<file path="config.mk">
export PLATFORM = ihp-sg13g2
export DESIGN_NAME = srs_ifft_rd
export DESIGN_NICKNAME = d
export VERILOG_FILES = /design/src/rtl/srs_pkg.sv /design/src/rtl/srs_skid_fifo.sv /design/src/rtl/srs_ifft_rd.sv
export SDC_FILE = /design/constraint.sdc
export NUM_CORES = 1
export LEC_CHECK = 0
export ABC_CLOCK_PERIOD_IN_PS = 1800
export BUFFER_PORTS_ARGS = -buffer_cell sg13g2_buf_2
export CAP_MARGIN = 5
export CELL_PAD_IN_SITES_DETAIL_PLACEMENT = 2
export CELL_PAD_IN_SITES_GLOBAL_PLACEMENT = 2
export CORE_MARGIN = 22
export CORE_UTILIZATION = 40
export CTS_CLUSTER_DIAMETER = 150
export CTS_CLUSTER_SIZE = 4
export DETAILED_ROUTE_END_ITERATION = 6
export GPL_TIMING_DRIVEN = 0
export PLACE_DENSITY = 0.82
export SLEW_MARGIN = 20
export SYNTH_ARGS = -nofsm -noshare
export SYNTH_HDL_FRONTEND = slang
export SYNTH_SLANG_ARGS = --single-unit
</file>
<file path="constraint.sdc">
create_clock -name clk -period 1.8 [get_ports clk]
set_clock_uncertainty 0.15 [all_clocks]
set_input_delay 0.18 -clock clk [delete_from_list [all_inputs] [get_ports clk]]
set_output_delay 0.18 -clock clk [all_outputs]
set_load 0.01 [all_outputs]
</file>
<file path="src/rtl/srs_pkg.sv">
// Shared types and decode helpers for the SRS IFFT RAM reader.
// Pure declarations: no latency, no flow control.
// Sample entries carry antenna and symbol-boundary tags alongside the IQ word.
package srs_pkg;

    localparam int SAMP_W = 24;
    localparam int ADDR_W = 12;

    localparam logic [1:0] AP_ANT0  = 2'b00;
    localparam logic [1:0] AP_ANT01 = 2'b01;

    typedef enum logic [1:0] {
        IDLE    = 2'd0,
        RD_ANT0 = 2'd1,
        RD_ANT1 = 2'd2,
        DRAIN   = 2'd3
    } state_t;

    // Read-side tag that travels alongside a RAM access until its rdata lands.
    typedef struct packed {
        logic vld;
        logic ant;
        logic sop;
        logic eop;
    } tag_t;

    typedef struct packed {
        logic              ant;
        logic              sop;
        logic              eop;
        logic [SAMP_W-1:0] data;
    } samp_t;

    // Symbol length minus one, so the address counter compares without an adder.
    function automatic logic [ADDR_W-1:0] ifft_nm1(input logic [1:0] sel);
        logic [ADDR_W-1:0] n_m1;
        case (sel)
            2'b00:   n_m1 = 12'd4095;
            2'b01:   n_m1 = 12'd2047;
            2'b10:   n_m1 = 12'd1023;
            default: n_m1 = 12'd511;
        endcase
        return n_m1;
    endfunction

endpackage

</file>
<file path="src/rtl/srs_skid_fifo.sv">
// Generic synchronous FIFO with a combinational head and occupancy count.
// Latency: a push is visible at the head the cycle after it is written.
// Backpressure: the producer must respect count; a pop frees space for a same-cycle push.
module srs_skid_fifo #(
    parameter  int WIDTH = 27,
    parameter  int DEPTH = 4,
    localparam int CW    = $clog2(DEPTH + 1),
    localparam int PW    = (DEPTH > 1) ? $clog2(DEPTH) : 1
) (
    input  logic             clk,
    input  logic             rst_n,
    input  logic             push,
    input  logic [WIDTH-1:0] push_dat,
    input  logic             pop,
    output logic [WIDTH-1:0] head,
    output logic [CW-1:0]    count,
    output logic             empty
);

    logic [WIDTH-1:0] mem [DEPTH];
    logic [PW-1:0]    wr_ptr;
    logic [PW-1:0]    rd_ptr;
    logic             full;
    logic             do_pop;
    logic             do_push;

    assign empty   = (count == '0);
    assign full    = (count == CW'(DEPTH));
    assign do_pop  = pop && !empty;
    assign do_push = push && (!full || do_pop);
    assign head    = mem[rd_ptr];

    function automatic logic [PW-1:0] ptr_inc(input logic [PW-1:0] p);
        return (p == PW'(DEPTH - 1)) ? '0 : p + PW'(1);
    endfunction

    always_ff @(posedge clk or negedge rst_n) begin
        if (!rst_n) begin
            for (int i = 0; i < DEPTH; i++) begin
                mem[i] <= '0;
            end
            wr_ptr <= '0;
            rd_ptr <= '0;
            count  <= '0;
        end else begin
            if (do_push) begin
                mem[wr_ptr] <= push_dat;
                wr_ptr      <= ptr_inc(wr_ptr);
            end
            if (do_pop) begin
                rd_ptr <= ptr_inc(rd_ptr);
            end
            case ({do_push, do_pop})
                2'b10:   count <= count + CW'(1);
                2'b01:   count <= count - CW'(1);
                default: count <= count;
            endcase
        end
    end

endmodule

</file>
<file path="src/rtl/srs_ifft_rd.sv">
// Reads one OFDM symbol per active antenna from the IFFT RAMs and streams it to the IFFT.
// Latency: first dout_valid RAM_LAT+2 cycles after start; 1 sample/cycle with ready high.
// Backpressure: RAM reads issue only while FIFO occupancy plus reads in flight < FIFO_DEPTH.
module srs_ifft_rd
    import srs_pkg::*;
#(
    parameter int RAM_LAT    = 1,
    parameter int FIFO_DEPTH = 4
) (
    input  logic              clk,
    input  logic              rst_n,
    input  logic              start,
    output logic              busy,
    output logic              done,
    input  logic [1:0]        ifft_size_sel,
    input  logic [1:0]        ap_num,
    output logic              ant0_ifft_ram_rd,
    output logic [ADDR_W-1:0] ant0_ifft_ram_raddr,
    input  logic [SAMP_W-1:0] ant0_ifft_ram_rdata,
    output logic              ant1_ifft_ram_rd,
    output logic [ADDR_W-1:0] ant1_ifft_ram_raddr,
    input  logic [SAMP_W-1:0] ant1_ifft_ram_rdata,
    output logic              dout_valid,
    input  logic              dout_ready,
    output logic [SAMP_W-1:0] dout_data,
    output logic              dout_ant,
    output logic              dout_sop,
    output logic              dout_eop
);

    localparam int CNT_W = $clog2(FIFO_DEPTH + 1);
    localparam int OCC_W = $clog2(FIFO_DEPTH + RAM_LAT + 1);

    state_t            state;
    logic [ADDR_W-1:0] n_m1;
    logic [ADDR_W-1:0] addr_cnt;
    logic [1:0]        ap_q;

    tag_t              tag_pipe [RAM_LAT];
    tag_t              issue_tag;
    tag_t              ram_tag;
    logic [OCC_W-1:0]  inflight;
    logic [OCC_W-1:0]  occ;
    logic [CNT_W-1:0]  fifo_count;
    logic              fifo_empty;
    samp_t             push_ent;
    samp_t             head;
    logic              rd_en;
    logic              cur_ant;
    logic              wrap;
    logic              pop;

    always_comb begin
        inflight = '0;
        for (int i = 0; i < RAM_LAT; i++) begin
            inflight = inflight + OCC_W'(tag_pipe[i].vld);
        end
    end

    // Every issued read reserves a FIFO slot up front, so the push side never sees a full FIFO.
    assign occ     = OCC_W'(fifo_count) + inflight;
    assign cur_ant = (state == RD_ANT1);
    assign rd_en   = ((state == RD_ANT0) || (state == RD_ANT1)) && (occ < OCC_W'(FIFO_DEPTH));
    assign wrap    = (addr_cnt == n_m1);

    assign ant0_ifft_ram_rd    = rd_en && !cur_ant;
    assign ant1_ifft_ram_rd    = rd_en && cur_ant;
    assign ant0_ifft_ram_raddr = addr_cnt;
    assign ant1_ifft_ram_raddr = addr_cnt;

    always_comb begin
        issue_tag     = '0;
        issue_tag.vld = rd_en;
        issue_tag.ant = cur_ant;
        issue_tag.sop = (addr_cnt == '0);
        issue_tag.eop = wrap;
    end

    always_ff @(posedge clk or negedge rst_n) begin
        if (!rst_n) begin
            for (int i = 0; i < RAM_LAT; i++) begin
                tag_pipe[i] <= '0;
            end
        end else begin
            tag_pipe[0] <= issue_tag;
            for (int i = 1; i < RAM_LAT; i++) begin
                tag_pipe[i] <= tag_pipe[i-1];
            end
        end
    end

    assign ram_tag = tag_pipe[RAM_LAT-1];

    always_comb begin
        push_ent      = '0;
        push_ent.ant  = ram_tag.ant;
        push_ent.sop  = ram_tag.sop;
        push_ent.eop  = ram_tag.eop;
        push_ent.data = ram_tag.ant ? ant1_ifft_ram_rdata : ant0_ifft_ram_rdata;
    end

    srs_skid_fifo #(
        .WIDTH ($bits(samp_t)),
        .DEPTH (FIFO_DEPTH)
    ) u_fifo (
        .clk      (clk),
        .rst_n    (rst_n),
        .push     (ram_tag.vld),
        .push_dat (push_ent),
        .pop      (pop),
        .head     (head),
        .count    (fifo_count),
        .empty    (fifo_empty)
    );

    assign dout_valid = !fifo_empty;
    assign dout_data  = head.data;
    assign dout_ant   = head.ant;
    assign dout_sop   = head.sop && dout_valid;
    assign dout_eop   = head.eop && dout_valid;
    assign pop        = dout_valid && dout_ready;

    always_ff @(posedge clk or negedge rst_n) begin
        if (!rst_n) begin
            state    <= IDLE;
            busy     <= 1'b0;
            done     <= 1'b0;
            n_m1     <= '0;
            ap_q     <= '0;
            addr_cnt <= '0;
        end else begin
            done <= 1'b0;
            case (state)
                IDLE: begin
                    if (start) begin
                        n_m1     <= ifft_nm1(ifft_size_sel);
                        ap_q     <= ap_num;
                        addr_cnt <= '0;
                        if ((ap_num == AP_ANT0) || (ap_num == AP_ANT01)) begin
                            state <= RD_ANT0;
                            busy  <= 1'b1;
                        end else begin
                            done <= 1'b1;
                        end
                    end
                end
                RD_ANT0: begin
                    if (rd_en) begin
                        if (wrap) begin
                            addr_cnt <= '0;
                            state    <= (ap_q == AP_ANT01) ? RD_ANT1 : DRAIN;
                        end else begin
                            addr_cnt <= addr_cnt + ADDR_W'(1);
                        end
                    end
                end
                RD_ANT1: begin
                    if (rd_en) begin
                        if (wrap) begin
                            addr_cnt <= '0;
                            state    <= DRAIN;
                        end else begin
                            addr_cnt <= addr_cnt + ADDR_W'(1);
                        end
                    end
                end
                default: begin
                    // Retire in the same edge that pops the final sample, so done trails it by one cycle.
                    if ((inflight == '0) &&
                        (fifo_empty || ((fifo_count == CNT_W'(1)) && pop))) begin
                        done  <= 1'b1;
                        busy  <= 1'b0;
                        state <= IDLE;
                    end
                end
            endcase
        end
    end

endmodule

</file>
<file path="ihp-sg13g2_excerpts/config.mk">
# Excerpt of ihp-sg13g2/config.mk
# A value set with ?= is a default, which the design's own settings replace.
export DONT_USE_CELLS += \
sg13g2_lgcp_1 \
sg13g2_sighold \
sg13g2_slgcp_1 \
sg13g2_dfrbp_2
export CORE_MARGIN ?= 17.5
export PLACE_DENSITY ?= 0.65
export MIN_ROUTING_LAYER    ?= Metal2
export MAX_ROUTING_LAYER    ?= Metal5
</file>
<file path="ihp-sg13g2_excerpts/tech.lef">
# Excerpt of ihp-sg13g2/lef/sg13g2_tech.lef
LAYER Metal1
  TYPE ROUTING ;
  DIRECTION HORIZONTAL ;
  PITCH 0.42 ;
  WIDTH 0.16 ;
END Metal1
LAYER Metal2
  TYPE ROUTING ;
  DIRECTION VERTICAL ;
  PITCH 0.48 ;
  WIDTH 0.20 ;
END Metal2
LAYER Metal3
  TYPE ROUTING ;
  DIRECTION HORIZONTAL ;
  PITCH 0.42 ;
  WIDTH 0.20 ;
END Metal3
LAYER Metal4
  TYPE ROUTING ;
  DIRECTION VERTICAL ;
  PITCH 0.48 ;
  WIDTH 0.20 ;
END Metal4
LAYER Metal5
  TYPE ROUTING ;
  DIRECTION HORIZONTAL ;
  PITCH 0.42 ;
  WIDTH 0.20 ;
END Metal5
# Excerpt of ihp-sg13g2/lef/sg13g2_stdcell.lef
SITE CoreSite
  CLASS CORE ;
  SIZE 0.48 BY 3.78 ;
END CoreSite
</file>
<file path="ihp-sg13g2_excerpts/setRC.tcl">
# Excerpt of ihp-sg13g2/setRC.tcl
# kohm/um and pF/um, for estimates until the routed wires are extracted.
set_layer_rc -layer Metal2 -resistance 2.53519E-03 -capacitance 1.69121E-04
set_layer_rc -layer Metal3 -resistance 1.54329E-03 -capacitance 1.82832E-04
set_layer_rc -layer Metal4 -resistance 6.31424E-04 -capacitance 1.66454E-04
set_layer_rc -layer Metal5 -resistance 6.84051E-04 -capacitance 8.57431E-05
set_wire_rc -signal -resistance 2.07259E-03 -capacitance 1.73072E-04
set_wire_rc -clock -resistance 2.48603E-03 -capacitance 1.44812E-04
</file>
<file path="ihp-sg13g2_excerpts/cells.lib">
/* Excerpt of the cell library that the flow read, with its values unchanged. It holds, for a
   selection of cell families, the type with the most instances after synthesis (run 1). Some cells
   of the worst setup path after synthesis (run 1) are included. Delay tables are given for some
   arcs of that path. Everything else is left out. */
/* ihp-sg13g2/lib/sg13g2_stdcell_typ_1p20V_25C.lib */
library (sg13g2_stdcell_typ_1p20V_25C) {
  delay_model : table_lookup;
  capacitive_load_unit (1,pf);
  leakage_power_unit : "1pW";
  time_unit : "1ns";
  voltage_unit : "1V";
  nom_temperature : 25;
  nom_voltage : 1.2;
  operating_conditions (sg13g2_stdcell_typ_1p20V_25C) {
    process : 1;
    temperature : 25;
    voltage : 1.2;
  }
  lu_table_template (TIMING_DELAY_7x7ds1) {
    variable_1 : input_net_transition;
    variable_2 : total_output_net_capacitance;
  }
  cell (sg13g2_a21oi_1) {
    area : 9.072;
    cell_leakage_power : 114.477;
    pin (Y) {
      direction : "output";
      function : "!((A1*A2)+B1)";
      max_capacitance : 0.3;
    }
    pin (A1) {
      direction : "input";
      capacitance : 0.00301392;
    }
    pin (A2) {
      direction : "input";
      capacitance : 0.00304949;
    }
    pin (B1) {
      direction : "input";
      capacitance : 0.00287829;
    }
  }
  cell (sg13g2_buf_1) {
    area : 7.2576;
    cell_leakage_power : 110.317;
    pin (X) {
      direction : "output";
      function : "A";
      max_capacitance : 0.3;
    }
    pin (A) {
      direction : "input";
      capacitance : 0.00226339;
    }
  }
  cell (sg13g2_buf_16) {
    area : 45.36;
    pin (X) {
      direction : "output";
      function : "A";
      max_capacitance : 4.8;
      timing () {
        related_pin : "A";
        timing_sense : positive_unate;
        timing_type : combinational;
        cell_rise (TIMING_DELAY_7x7ds1) {
          index_1 ("0.0186, 0.0966, 0.174, 0.3294, 0.6408, 1.263, 2.5074");
          index_2 ("0.001, 0.3744, 0.624, 1.0368, 1.728, 2.88, 4.8");
          values ( \
            "0.0559696, 0.129942, 0.174003, 0.246122, 0.366899, 0.567565, 0.901839", \
            "0.09361, 0.168776, 0.212744, 0.284899, 0.405533, 0.606663, 0.940961", \
            "0.118026, 0.195208, 0.238981, 0.311206, 0.431669, 0.632459, 0.966917", \
            "0.153532, 0.234971, 0.278392, 0.350112, 0.470125, 0.670778, 1.00496", \
            "0.20233, 0.294003, 0.336776, 0.408536, 0.527923, 0.72739, 1.06152", \
            "0.267844, 0.375442, 0.419163, 0.490642, 0.60992, 0.808407, 1.14129", \
            "0.357741, 0.487835, 0.534002, 0.609052, 0.728364, 0.926306, 1.25873" \
          );
        }
      }
    }
    pin (A) {
      direction : "input";
      capacitance : 0.0170499;
    }
  }
  cell (sg13g2_dfrbpq_1) {
    area : 48.9888;
    cell_leakage_power : 510.516;
    pin (Q) {
      direction : "output";
      function : "IQ";
      max_capacitance : 0.3;
    }
    pin (CLK) {
      direction : "input";
      capacitance : 0.00276968;
    }
    pin (D) {
      direction : "input";
      capacitance : 0.00141962;
    }
    pin (RESET_B) {
      direction : "input";
      capacitance : 0.00508666;
    }
    ff (IQ,IQN) {
      clear : "RESET_B'";
      clocked_on : "CLK";
      next_state : "D";
    }
  }
  cell (sg13g2_inv_4) {
    area : 10.8864;
    pin (Y) {
      direction : "output";
      function : "!(A)";
      max_capacitance : 1.2;
      timing () {
        related_pin : "A";
        timing_sense : negative_unate;
        timing_type : combinational;
        cell_rise (TIMING_DELAY_7x7ds1) {
          index_1 ("0.0186, 0.0966, 0.174, 0.3294, 0.6408, 1.263, 2.5074");
          index_2 ("0.001, 0.0936, 0.156, 0.2592, 0.432, 0.72, 1.2");
          values ( \
            "0.01671, 0.0844096, 0.127816, 0.19952, 0.319393, 0.519524, 0.852236", \
            "0.031066, 0.126824, 0.17191, 0.243966, 0.363921, 0.563875, 0.897199", \
            "0.0379709, 0.16034, 0.210845, 0.285806, 0.406411, 0.6062, 0.939507", \
            "0.0459545, 0.212193, 0.275806, 0.363018, 0.491678, 0.694287, 1.02737", \
            "0.0547583, 0.287164, 0.373185, 0.487323, 0.642389, 0.864387, 1.20605", \
            "0.0626853, 0.384039, 0.507319, 0.662527, 0.868879, 1.14411, 1.53181", \
            "0.0663318, 0.503964, 0.678712, 0.903827, 1.19042, 1.56368, 2.05668" \
          );
        }
      }
    }
    pin (A) {
      direction : "input";
      capacitance : 0.0112211;
    }
  }
  cell (sg13g2_mux2_1) {
    area : 18.144;
    cell_leakage_power : 246.339;
    pin (X) {
      direction : "output";
      function : "(!S*A0)+(S*A1)";
      max_capacitance : 0.3;
    }
    pin (A0) {
      direction : "input";
      capacitance : 0.00278055;
    }
    pin (A1) {
      direction : "input";
      capacitance : 0.00288461;
    }
    pin (S) {
      direction : "input";
      capacitance : 0.00505031;
    }
  }
  cell (sg13g2_nand2_2) {
    area : 10.8864;
    pin (Y) {
      direction : "output";
      function : "!(A*B)";
      max_capacitance : 0.6;
      timing () {
        related_pin : "A";
        timing_sense : negative_unate;
        timing_type : combinational;
        cell_fall (TIMING_DELAY_7x7ds1) {
          index_1 ("0.0186, 0.0966, 0.174, 0.3294, 0.6408, 1.263, 2.5074");
          index_2 ("0.001, 0.0468, 0.078, 0.1296, 0.216, 0.36, 0.6");
          values ( \
            "0.027759, 0.128487, 0.194985, 0.3049, 0.488909, 0.795165, 1.30555", \
            "0.0486642, 0.169885, 0.237191, 0.347275, 0.531201, 0.837848, 1.34838", \
            "0.0604594, 0.205843, 0.277278, 0.388975, 0.572965, 0.879277, 1.39052", \
            "0.0763355, 0.262417, 0.345925, 0.467489, 0.655471, 0.962134, 1.4726", \
            "0.099341, 0.346731, 0.452737, 0.598365, 0.809961, 1.12933, 1.64114", \
            "0.131764, 0.467953, 0.607116, 0.796369, 1.05556, 1.42464, 1.97195", \
            "0.178595, 0.631576, 0.82412, 1.07624, 1.41814, 1.88283, 2.53313" \
          );
        }
      }
    }
    pin (A) {
      direction : "input";
      capacitance : 0.00559162;
    }
    pin (B) {
      direction : "input";
      capacitance : 0.00571313;
    }
  }
  cell (sg13g2_nor2_1) {
    area : 7.2576;
    cell_leakage_power : 82.9235;
    pin (Y) {
      direction : "output";
      function : "!(A+B)";
      max_capacitance : 0.3;
    }
    pin (A) {
      direction : "input";
      capacitance : 0.00304068;
    }
    pin (B) {
      direction : "input";
      capacitance : 0.00291906;
    }
  }
}
</file>
## Cells and area after synthesis (run 1), for the excerpt's cell types

Instances and area:

| library cell | number | area (um^2) |
|---|---|---|
| dfrbpq_1 | 141 | 6907.4 |
| a21oi_1 | 84 | 762.0 |
| nor2_1 | 60 | 435.5 |
| buf_1 | 46 | 333.8 |
| mux2_1 | 41 | 743.9 |
| buf_16 | 1 | 45.4 |
| inv_4 | 1 | 10.9 |
| nand2_2 | 1 | 10.9 |
| types not in the excerpt (25) | 246 | 3050.0 |
| total | 621 | 12299.8 |

## Worst setup path after synthesis (run 1), arc by arc

OpenSTA, ideal clock, no wires.

| start of the path | value |
|---|---|
| path type | register -> register |
| launch clock arrival | 0.0000 ns |

Arc by arc:

| library cell | pins | edges | input slew (ns) | output load (pF) | arc delay (ns) |
|---|---|---|---|---|---|
| dfrbpq_1 | CLK->Q | rise->rise | 0.0000 | 0.0173 | 0.1948 |
| buf_16 | A->X | rise->rise | 0.0798 | 0.0281 | 0.0910 |
| nand3_1 | C->Y | rise->fall | 0.0238 | 0.0081 | 0.1020 |
| xor2_1 | B->X | fall->rise | 0.0940 | 0.0265 | 0.2320 |
| nand2_2 | A->Y | rise->fall | 0.2437 | 0.0281 | 0.1643 |
| inv_4 | A->Y | fall->rise | 0.1296 | 0.0118 | 0.0465 |
| buf_8 | A->X | rise->rise | 0.0381 | 0.0275 | 0.0757 |
| nand3_1 | C->Y | rise->fall | 0.0280 | 0.0050 | 0.0846 |
| mux2_1 | S->X | fall->rise | 0.0831 | 0.0014 | 0.1444 |

| at the end point | value |
|---|---|
| arrival | 1.1353 ns |
| required time | 1.5320 ns |
| slack | 0.3967 ns |

==> run_results.csv, run 1 <==
group,metric,value,unit
run_status,status,"complete, but fails checks",
run_status,failed_checks,"max-fanout violations",
floorplan,well_tap_count,0,
critical_path,reg2reg_slack,0.005,ns
clock_network,clk_latency_worst_skew_pair,0.37,ns
finish,core_utilization_of_the_finished_layout,53.4,%
critical_path,cp_slowest_stage_delay,0.21,ns
route,detailroute.wirelength.metal4,1130,um
finish,multi_input_area,4650,um2
critical_path,timing.critical_path.from_type,"flop",
place,portBuffers,110,
run,cap_violations,0,
critical_path,critical-path-slowest-cell,"sg13g2_dfrbpq_1",
synth,synth_area_per_cell,19.8,um2
synth,synth_nets,677,
global_route,grt_antenna_before_repair,0,
synth,top_area_cells_in_the_synthesized_netlist,"sg13g2_dfrbpq_1 (56%), sg13g2_mux4_1 (8.4%), sg13g2_a21oi_1 (6.2%)",
worst_hold_path,hp-class,"in -> async",
route,route.detailed.vias_per_inst,6.63,
critical_path,critPathMaxFanout,8,
global_route,globalRouteTotalUtil,10.1,%
synth,share_of_synthesized_area_occupied_by_flip_flops_and_latches,56.2,%
synth,ys.warnings.count,1,
global_route,grt_start_max_net_pins,17,
pwr,power.density,935,nW/um2
finish,diodes,0,
clock_network,cts_tree,"done",
synth,synth.ff_latch_count,141,
place,placed_cells_incl_taps,791,
floorplan,die_area,48100,um2
critical_path,cp_cell_sequence,"buf_16 -> buf_2 -> or2_2 -> o21ai_1 -> buf_1 -> nor3_1 -> buf_2 -> buf_1 -> buf_4 -> nor2_1 -> a21oi_1",
route,metal3_wirelength,13900,um
finish,fill_cells,1788,
synth,syn_inst,621,
sta,timing_hold_violations_final,0,
pwr,vdd_ir_drop_max,11400,uV
global_route,grt_pass1_wl,53900,um
pwr,static-leakage-power,1010,nW
finish,seqCellArea,6910,um2
clock_network,cts_sinks,141,
floorplan,start_util,40.4,%
floorplan,placeableCoreArea,30500,um2
critical_path,crit_arrival,1.86,ns
critical_path,timing_worst_setup_path_type,"reg -> reg",
route,dr.first_iter.drc_count,349,
finish,layout-area-overhead-vs-synth,32.3,%
sta,fanout_violations,1,
route,drt-wirelength-per-cell,41.2,um
global_route,globalRouteOverflowTotal,0,
finish,design.final.nets,944,
synth,synth_flop_cell,"sg13g2_dfrbpq_1",
place,hpwlAfterDp,24900,um
finish,finalNonFillerCells,899,
synth,synth_cell_type_count,33,
route,final_antenna_net_count,0,
critical_path,critPathBufInv,6,
clock_network,cts-root-to-sink-buffers,3,
clock_network,cts-htree-levels,5,
critical_path,worst_ep_required_time,1.86,ns
route,firstDrtPassIters,4,
synth,library_cell_with_the_largest_summed_area_after_synthesis,"sg13g2_dfrbpq_1",
floorplan,top_level_ports,112,
route,metal2_length,22000,um
floorplan,fp.dieW,219,um
floorplan,die_height,219,um
route,drc_violation_count_after_routing,0,
clock_network,cts_inserted_buffers,49,
sta,relSlewSlack,88.0,%
floorplan,std_cell_rows,46,
clock_network,clock_tree.root_cell,"sg13g2_buf_8",
critical_path,path_delay_family,"buffers and inverters",
synth,synthDominantCellAreaShare,56.2,%
sta,worst_slew_pin_slew,0.301,ns
global_route,grt_pass1_vias,6475,
critical_path,setup.worst_path.end_class,"flop",
clock_network,clkSlewWorstSetupHoldPaths,0.03,ns
finish,post_route_cells_drive_above_1_share,23.4,%
route,postRouteWirelength,37000,um
sta,fmax,0.557,GHz
sta,final_max_slew_viol_count,0,
synth,syn_area,12300,um2
sta,finalWorstPathRequiredPeriod,1.80,ns
sta,setup_viol,0,
pwr,power,0.0152,W
sta,timing.final.crit_share,99.7,%
route,vias,5960,
place,globalplace.congestion,0.533,
## report_power, final
group          total [W]  switching (W)  internal [W]
clock network    0.00389        0.00123       0.00266
registers        0.00655       0.000543       0.00601
logic            0.00477        0.00239       0.00238
total             0.0152        0.00416        0.0110
## cells in the final DEF (no fill, tap or decap), types with 8 or more instances in the layout
master and n:
sg13g2_and2_1 8, sg13g2_buf_8 42, sg13g2_nor2b_1 31, sg13g2_nand2_1 32, sg13g2_mux2_1 41, sg13g2_o21ai_1 34, sg13g2_dfrbpq_1 141, sg13g2_nand3_1 14
sg13g2_nor2_1 60, sg13g2_buf_16 19, sg13g2_buf_4 12, sg13g2_buf_2 128, sg13g2_inv_1 47, sg13g2_nor4_1 8, sg13g2_a21oi_1 84, sg13g2_mux4_1 27
sg13g2_buf_1 83, sg13g2_dlygate4sd3_1 40, sg13g2_xor2_1 9
## Yosys cell counts (2+ instances only)
| master | instances |
|---|---|
| sg13g2_buf_2 | 6 |
| sg13g2_nor2b_1 | 31 |
| sg13g2_or2_2 | 3 |
| sg13g2_inv_1 | 34 |
| sg13g2_and4_1 | 2 |
| sg13g2_nand2b_1 | 2 |
| sg13g2_and2_1 | 8 |
| sg13g2_nor4_1 | 8 |
| sg13g2_xnor2_1 | 4 |
| sg13g2_nor2_1 | 60 |
| sg13g2_nor3_1 | 7 |
| sg13g2_dfrbpq_1 | 141 |
| sg13g2_a21o_1 | 2 |
| sg13g2_xor2_1 | 9 |
| sg13g2_o21ai_1 | 34 |
| sg13g2_nand2_1 | 32 |
| sg13g2_mux2_1 | 41 |
| sg13g2_and3_1 | 5 |
| sg13g2_mux4_1 | 27 |
| sg13g2_nand3_1 | 14 |
| sg13g2_nand4_1 | 7 |
| sg13g2_buf_1 | 46 |
| sg13g2_a21oi_1 | 84 |
| sg13g2_buf_8 | 3 |
| sg13g2_buf_4 | 3 |
## sequential cells by signal, indices dropped and copies added, names as in the netlist
name / count
u_fifo.rd_ptr: 2
ant0_ifft_ram_raddr: 12
ram_tag: 1
ap_q: 2
state: 2
busy: 1
u_fifo.mem: 108
n_m1: 4
push_ent: 3
u_fifo.count: 3
u_fifo.wr_ptr: 2
done: 1
## final cells by class
type / count / share of cell area [%]
repair buffers: 217 / 14.5
inverters: 36 / 1.25
flip-flops and latches: 141 / 42.5
multi-input cells: 385 / 28.6
plain buffers: 58 / 3.61
clock buffers: 49 / 9.24
clock inverters: 13 / 0.435
## layer usage
layer,track usage (%),vias to the layer above,share of wire (%)
Metal1,-,2820,-
Metal2,28.0,3012,59
Metal4,0.646,0,3.0
Metal5,0,-,0
Metal3,13.6,128,38
## cell families (layout without fill, tap and decap cells)
kind of cell / after synthesis / count (layout) / synth area share (%)
AOI/OAI and AO/OA: 121 / 121 / 9.03
xor gates and xnor gates: 13 / 13 / 1.53
buffers and inverters: 95 / 373 / 6.11
DFF: 141 / 141 / 56.2
muxes: 69 / 69 / 14.6
and+or+nand+nor: 182 / 182 / 12.6
## timing repair
action                                  in CTS  in global routing
gates cloned                                 0                  0
gates resized for setup                     35                 19
setup buffers                                2                  5
hold buffers                                40                  0
pin swaps                                    1                  1
hold endpoints to repair                    75                  0
endpoints found under the setup margin     104                 76
## through the flow
stage | worst slack, ns | hold slack (ns) | TNS (ns) | area (um2)
after floorplan | 0.397 | 0.111 | 0 | 12300
after global placement | -0.507 | 0.121 | -63.48 | 13300
after detailed placement | -0.431 | 0.128 | -9.98 | 13700
after CTS | 0.00750 | 0.000693 | 0 | 16100
after global routing | -0.0511 | -0.00378 | -0.194 | 16300
final | 0.00474 | 0.00700 | 0 | 16300
## final timing paths
path / startpoint / to / cells past startpoint
worst min-delay path: rst_n / n_m1[9] / 2
worst max register to register: u_fifo.count[1] / u_fifo.mem[32] / 11
max in group asynchronous: rst_n / u_fifo.mem[58] / 4
min in group clk: ant0_ifft_ram_rdata[14] / u_fifo.mem[95] / 4
worst max-delay path: u_fifo.count[1] / u_fifo.mem[32] / 11
worst min register to register: busy / busy / 2
No activity file was read; power rests on OpenSTA's default activity.
==> run 2, diff against run 1 <==
Settings changed: ABC_AREA set to 1, CELL_PAD_IN_SITES_DETAIL_PLACEMENT 2 to 1, CORE_UTILIZATION 40 to 39, PLACE_DENSITY 0.82 to 0.81.
==> run 2 against run 1 <==
The run still ends with max-fanout violations unresolved. Worst setup slack better by 0.099 ns. Via count down 6.9%. Non-clock buffer count down 30. Critical endpoint is now dout_data[22].
==> run_results.csv, run 2 <==
group,metric,value,unit
pwr,static-leakage-power,978,nW
floorplan,top_level_ports,112,
clock_network,cts_tree,"done",
route,dr.first_iter.drc_count,228,
place,globalplace.congestion,0.543,
global_route,grt_antenna_before_repair,0,
finish,largest_register_ff_count,108,
route,firstDrtPassIters,4,
pwr,power_frac_comb,31.8,%
clock_network,clock_tree.root_cell,"sg13g2_buf_8",
pwr,power.net_switching,0.00444,W
critical_path,timing.critical_path.from_type,"flop",
sta,final_max_slew_viol_count,0,
finish,mostFrequentLayoutCell,"sg13g2_dfrbpq_1",
pwr,vdd_ir_drop_max,16400,uV
route,drc_violation_count_after_routing,0,
finish,design.final.nets,939,
floorplan,start_util,39.9,%
synth,yosys.cell_count.top_type,"sg13g2_dfrbpq_1",
synth,syn_inst,635,
synth,ys.warnings.count,1,
route,route.detailed.vias_per_inst,6.21,
synth,library_cell_with_the_largest_summed_area_after_synthesis,"sg13g2_dfrbpq_1",
clock_network,clk_latency_worst_skew_pair,0.37,ns
pwr,power.density,996,nW/um2
synth,synth_cell_type_count,26,
critical_path,reg2reg_slack,0.12,ns
place,portBuffers,111,
run,cap_violations,0,
global_route,grt_pass1_wl,46500,um
pwr,p_seq_share,43.9,%
synth,synthDominantCellAreaShare,56.3,%
pwr,clockPowerShare,24.3,%
sta,fanout_violations,1,
clock_network,clkSlewWorstSetupHoldPaths,0.02,ns
sta,fmax,0.589,GHz
critical_path,timing_worst_setup_path_type,"reg -> out",
sta,setup_viol,0,
sta,timing.final.crit_share,94.2,%
global_route,globalRouteTotalUtil,8.51,%
critical_path,worst_ep_required_time,1.47,ns
finish,core_utilization_of_the_finished_layout,51.5,%
place,pre_cts_ws,-0.0846,ns
synth,ys_top_cells_by_count,"sg13g2_dfrbpq_1 (141), sg13g2_mux2_1 (121), sg13g2_nand2_1 (81)",
sta,finalWorstPathRequiredPeriod,1.70,ns
finish,post_route_cells_drive_above_1_share,23.4,%
sta,timing_hold_violations_final,0,
route,final_antenna_net_count,0,
floorplan,well_tap_count,0,
floorplan,die_height,221,um
global_route,globalRouteOverflowTotal,0,
finish,mostFrequentLayoutCells,"sg13g2_dfrbpq_1 (139), sg13g2_buf_2 (133), sg13g2_mux2_1 (121)",
synth,synth_flop_cell,"sg13g2_dfrbpq_1",
route,vias,5551,
run_status,status,"complete, but fails checks",
finish,diodes,0,
floorplan,die_area,49000,um2
route,postRouteWirelength,30900,um
floorplan,std_cell_rows,46,
critical_path,critPathMaxFanout,8,
finish,layout-area-overhead-vs-synth,29.2,%
global_route,grt_pass1_vias,6234,
worst_hold_path,hp-class,"in -> reg",
sta,worst_slew_pin_slew,0.323,ns
critical_path,crit_arrival,1.37,ns
synth,synth_nets,691,
clock_network,cts_sinks,141,
place,hpwlAfterDp,23200,um
clock_network,cts_setup_buffers,0,
pwr,power_report.internal_total,0.0114,W
clock_network,cts-root-to-sink-buffers,3,
floorplan,fp.dieW,221,um
synth,top_area_cells_in_the_synthesized_netlist,"sg13g2_dfrbpq_1 (56%), sg13g2_mux2_1 (18%), sg13g2_a21oi_1 (5.6%)",
sta,fin_ws,0.104,ns
run_status,failed_checks,"max-fanout violations",
sta,relSlewSlack,87.1,%
critical_path,setup.worst_path.end_class,"output pin",
synth,synth_area_per_cell,19.3,um2
synth,syn_area,12300,um2
synth,share_of_synthesized_area_occupied_by_flip_flops_and_latches,56.3,%
pwr,sw_frac_of_total,28.1,%
route,drt-wirelength-per-cell,34.6,um
clock_network,cts_inserted_buffers,49,
global_route,grt_start_max_net_pins,17,
synth,synth.ff_latch_count,141,
clock_network,cts-htree-levels,5,
floorplan,placeableCoreArea,30800,um2
finish,largest-register,"u_fifo.mem",
==> run 2: area by class of cell <==
class	count	area, um2
Timing Repair Buffer	199	2000
Inverter	36	201
Buffer	46	396
Clock buffer	49	1500
Clock inverter	13	70.8
Multi-Input combinational cell	410	4780
Fill cell	1958	14900
Sequential cell	141	6910
==> run 2: timing repair <==
| action | 4_1_cts | 5_1_grt |
|---|---|---|
| endpoints found under the setup margin | 26 | 19 |
| hold endpoints to repair | 47 | 0 |
| hold buffers | 30 | 0 |
| pin swaps | 2 | 1 |
| gates resized for setup | 20 | 10 |
==> run 2: path summary, 6_finish.rpt <==
kind                                   startpoint                endpoint  cells past startpoint
max in group asynchronous                   rst_n          u_fifo.mem[66]                      5
max reg2reg                       u_fifo.count[0]          u_fifo.mem[19]                      7
min                        ant1_ifft_ram_rdata[0]          u_fifo.mem[54]                      3
min reg2reg                          push_ent[25]          u_fifo.mem[52]                      2
min in group asynchronous                   rst_n  ant0_ifft_ram_raddr[7]                      2
max                              u_fifo.rd_ptr[0]           dout_data[22]                      9
==> run 2: cell families after synthesis <==
kind of cell	share of synthesized area [%]
muxes	17.9
DFF	56.3
and+or+nand+nor	10.1
buffers and inverters	4.76
AOI/OAI and AO/OA	10.0
xor gates and xnor gates	0.946
==> run 2: power groups by stage <==
stage	sequential [W]	clock, W	combinational (W)
2_1_floorplan	0.00676	0	0.00295
3_3_place_gp	0.00687	0	0.00452
3_5_place_dp	0.00693	0	0.00487
4_1_cts	0.00693	0.00385	0.00505
5_1_grt	0.00705	0.00400	0.00552
6_report	0.00694	0.00383	0.00503
==> run 2: metrics by stage <==
stage	TNS (ns)	std cells	hold WS [ns]	instance area, um2	total power, W
2_1_floorplan	0	635	0.111	12300	0.00971
3_3_place_gp	-63.97	746	0.127	13300	0.0114
3_5_place_dp	-0.275	804	0.133	13700	0.0118
4_1_cts	0	894	0.000442	15800	0.0158
5_1_grt	-0.00317	894	0.000100	15900	0.0166
6_report	0	894	0.0217	15900	0.0158
==> run 2: worst max-delay path, cell delays in order, from the launching register on <==
cell and delay, ns:
sg13g2_dfrbpq_2 0.19, sg13g2_buf_8 0.09, sg13g2_inv_2 0.04, sg13g2_buf_8 0.08, sg13g2_buf_8 0.07, sg13g2_buf_4 0.10
sg13g2_buf_8 0.09, sg13g2_nand2_1 0.06, sg13g2_a22oi_1 0.15, sg13g2_buf_2 0.13
==> run 2: metal layers <==
metal   routed length (um)  vias up  share of wire [%]  track usage [%]
Metal1                   -     2812                  -                -
Metal2               17300     2684                 56             22.0
Metal3               13200       55                 43             12.9
Metal4                 428        0                1.4            0.100
Metal5                   0        -                  0                0
==> run 3, diff against run 2 <==
Settings changed: ABC_AREA 1 to not set, CORE_UTILIZATION 39 to 40, PLACE_DENSITY 0.81 to 0.82.
==> run 3 against run 2 <==
The run still ends with max-fanout violations unresolved. Non-clock buffer count up 31. Clock-buffer cell count unchanged. Critical path depth up 1. Global-route usage up 0.077 points. Power down 6.9%. Core utilization up 1.9 points. Largest cell class unchanged.
==> run_results.csv, run 3 (synthesis results as in run 1) <==
group,metric,value,unit
sta,fin_ws,0.0578,ns
clock_network,cts-htree-levels,5,
place,globalplace.congestion,0.533,
critical_path,critPathBufInv,5,
run_status,failed_checks,"max-fanout violations",
clock_network,cts_tree,"done",
sta,setup_viol,0,
sta,finalWorstPathRequiredPeriod,1.74,ns
critical_path,crit_path_frequent_cell,"sg13g2_buf_1",
pwr,vdd_ir_drop_max,8730,uV
global_route,globalRouteOverflowTotal,0,
sta,setup_repair_after_global_routing_missed_its_margin,"no",
global_route,grt_util_metal4,0,%
sta,fin_hold_ws,0.0163,ns
place,hpwlAfterDp,23300,um
critical_path,timing_worst_setup_path_type,"reg -> reg",
route,dr.first_iter.drc_count,158,
finish,largest_register_ff_count,108,
global_route,top_usage_layer,"Metal2",
place,post_detailed_placement_cell_area,13700,um2
critical_path,setup.worst_path.end_class,"flop",
critical_path,timing.critical_path.from_type,"flop",
critical_path,worst-path-stages,10,
global_route,grt_start_max_net_pins,17,
floorplan,die_height,219,um
floorplan,fp.dieW,219,um
finish,fin_area,16300,um2
global_route,globalRouteTotalUtil,8.58,%
floorplan,start_util,40.4,%
finish,fill_cells,1903,
finish,layout-area-overhead-vs-synth,32.3,%
finish,post_route_cells_drive_above_1_share,22.9,%
clock_network,cts-root-to-sink-buffers,3,
worst_hold_path,hp-class,"in -> reg",
run_status,status,"complete, but fails checks",
place,pre_cts_ws,-0.399,ns
run,cap_violations,0,
global_route,grt_use_metal3,12.7,%
sta,worst_slew_pin_slew,0.281,ns
finish,largest-register,"u_fifo.mem",
clock_network,clkSlewWorstSetupHoldPaths,0.03,ns
clock_network,cts_sinks,141,
critical_path,cp_slowest_stage_delay,0.23,ns
finish,diodes,0,
route,postRouteWirelength,30700,um
route,firstDrtPassIters,4,
sta,fmax,0.574,GHz
critical_path,path_delay_family,"buffers and inverters",
critical_path,critPathMaxFanout,8,
critical_path,worst_ep_required_time,1.89,ns
floorplan,well_tap_count,0,
floorplan,die_area,48100,um2
finish,mostFrequentLayoutCell,"sg13g2_dfrbpq_1",
place,portBuffers,110,
pwr,static-leakage-power,941,nW
finish,mostFrequentLayoutCells,"sg13g2_dfrbpq_1 (141), sg13g2_buf_2 (129), sg13g2_a21oi_1 (84)",
floorplan,std_cell_rows,46,
sta,timing.final.crit_share,96.8,%
sta,timing_hold_violations_final,0,
sta,final_max_slew_viol_count,0,
route,drt-wirelength-per-cell,34.1,um
floorplan,top_level_ports,112,
route,drc_violation_count_after_routing,0,
critical_path,crit_arrival,1.84,ns
route,final_antenna_net_count,0,
clock_network,clk_latency_worst_skew_pair,0.37,ns
critical_path,setup.worst_path.end,"u_fifo.mem[32]",
critical_path,regToRegEndpoint,"u_fifo.mem[32]",
pwr,power.density,904,nW/um2
pwr,power,0.0147,W
global_route,use_metal2,22.9,%
route,route.detailed.vias_per_inst,6.30,
floorplan,placeableCoreArea,30500,um2
critical_path,cp_cell_sequence,"buf_16 -> buf_2 -> or2_2 -> o21ai_1 -> nor3_1 -> buf_1 -> buf_1 -> buf_1 -> nor2_1 -> a21oi_1",
clock_network,cts_inserted_buffers,49,
finish,design.final.nets,945,
critical_path,r2r_start,"u_fifo.count[1]",
critical_path,rr_worst_depth,10,
sta,fanout_violations,1,
critical_path,reg2reg_slack,0.06,ns
global_route,grt_antenna_before_repair,0,
critical_path,critical-path-slowest-cell,"sg13g2_buf_1",
sta,tns,0,ns
route,vias,5667,
clock_network,clock_tree.root_cell,"sg13g2_buf_8",
sta,relSlewSlack,88.8,%
global_route,grt_pass1_vias,6214,
global_route,grt_pass1_wl,46400,um
critical_path,crit_path_start,"u_fifo.count[1]",
==> run 3: cell types whose count changed in the layout (fill, tap and decap cells not counted), moves of 19 or more <==
| cell | delta |
|---|---|
| sg13g2_mux4_1 | +27 |
| sg13g2_nor2b_1 | +28 |
| sg13g2_mux2_1 | -80 |
| sg13g2_nor2_1 | +31 |
| sg13g2_o21ai_1 | +19 |
| sg13g2_a22oi_1 | -31 |
| sg13g2_nand2_1 | -49 |
==> run 3: final cells by class <==
cell class              instances  area [um2]  share of cell area, %
plain buffers                  59         586                   3.60
clock buffers                  49        1500                   9.24
clock inverters                13        70.8                  0.435
inverters                      36         203                   1.25
multi-input cells             385        4640                   28.5
flip-flops and latches        141        6910                   42.4
repair buffers                217        2360                   14.5
==> run 3: worst min-delay path by stage <==
stage | startpoint | to | slack, ns | depth (start not counted)
floorplan | ifft_size_sel[1] | n_m1[10] | 0.11 | 1
global placement | u_fifo.mem[18] | u_fifo.mem[18] | 0.12 | 2
detailed placement | u_fifo.mem[7] | u_fifo.mem[7] | 0.13 | 2
CTS | ant0_ifft_ram_rdata[1] | u_fifo.mem[82] | 0.001 | 4
global route | ant0_ifft_ram_rdata[5] | u_fifo.mem[5] | 0.002 | 4
finish | ant0_ifft_ram_rdata[22] | u_fifo.mem[103] | 0.02 | 4
==> run 3: repair_timing <==
item,4_1_cts,5_1_grt
hold buffers,44,1
gates resized for setup,28,18
setup buffers,2,0
hold endpoints to repair,77,1
endpoints found under the setup margin,89,62
pin swaps,1,0
==> run 3: worst register-to-register path: stages (launching register included) <==
cell	delay [ns]
sg13g2_dfrbpq_1	0.21
sg13g2_buf_16	0.09
sg13g2_buf_2	0.11
sg13g2_or2_2	0.11
sg13g2_o21ai_1	0.12
sg13g2_nor3_1	0.11
sg13g2_buf_1	0.17
sg13g2_buf_1	0.16
sg13g2_buf_1	0.23
sg13g2_nor2_1	0.09
sg13g2_a21oi_1	0.09
==> run 3: metrics by stage <==
step | util [%] | instances
2_1_floorplan | - | 621
3_3_place_gp | 43.7 | 731
3_5_place_dp | 45.1 | 791
4_1_cts | 53.1 | 899
5_1_grt | 53.4 | 900
6_report | 53.4 | 900
==> run 3: routing by layer <==
metal | vias up | wire length [um]
Metal1 | 2831 | -
Metal4 | 0 | 475
Metal5 | - | 0
Metal3 | 58 | 12800
Metal2 | 2778 | 17500
==> run 3: report_power, final <==
part	internal, W	switching, W
registers	0.00601	0.000472
logic	0.00232	0.00210
clock network	0.00265	0.00115
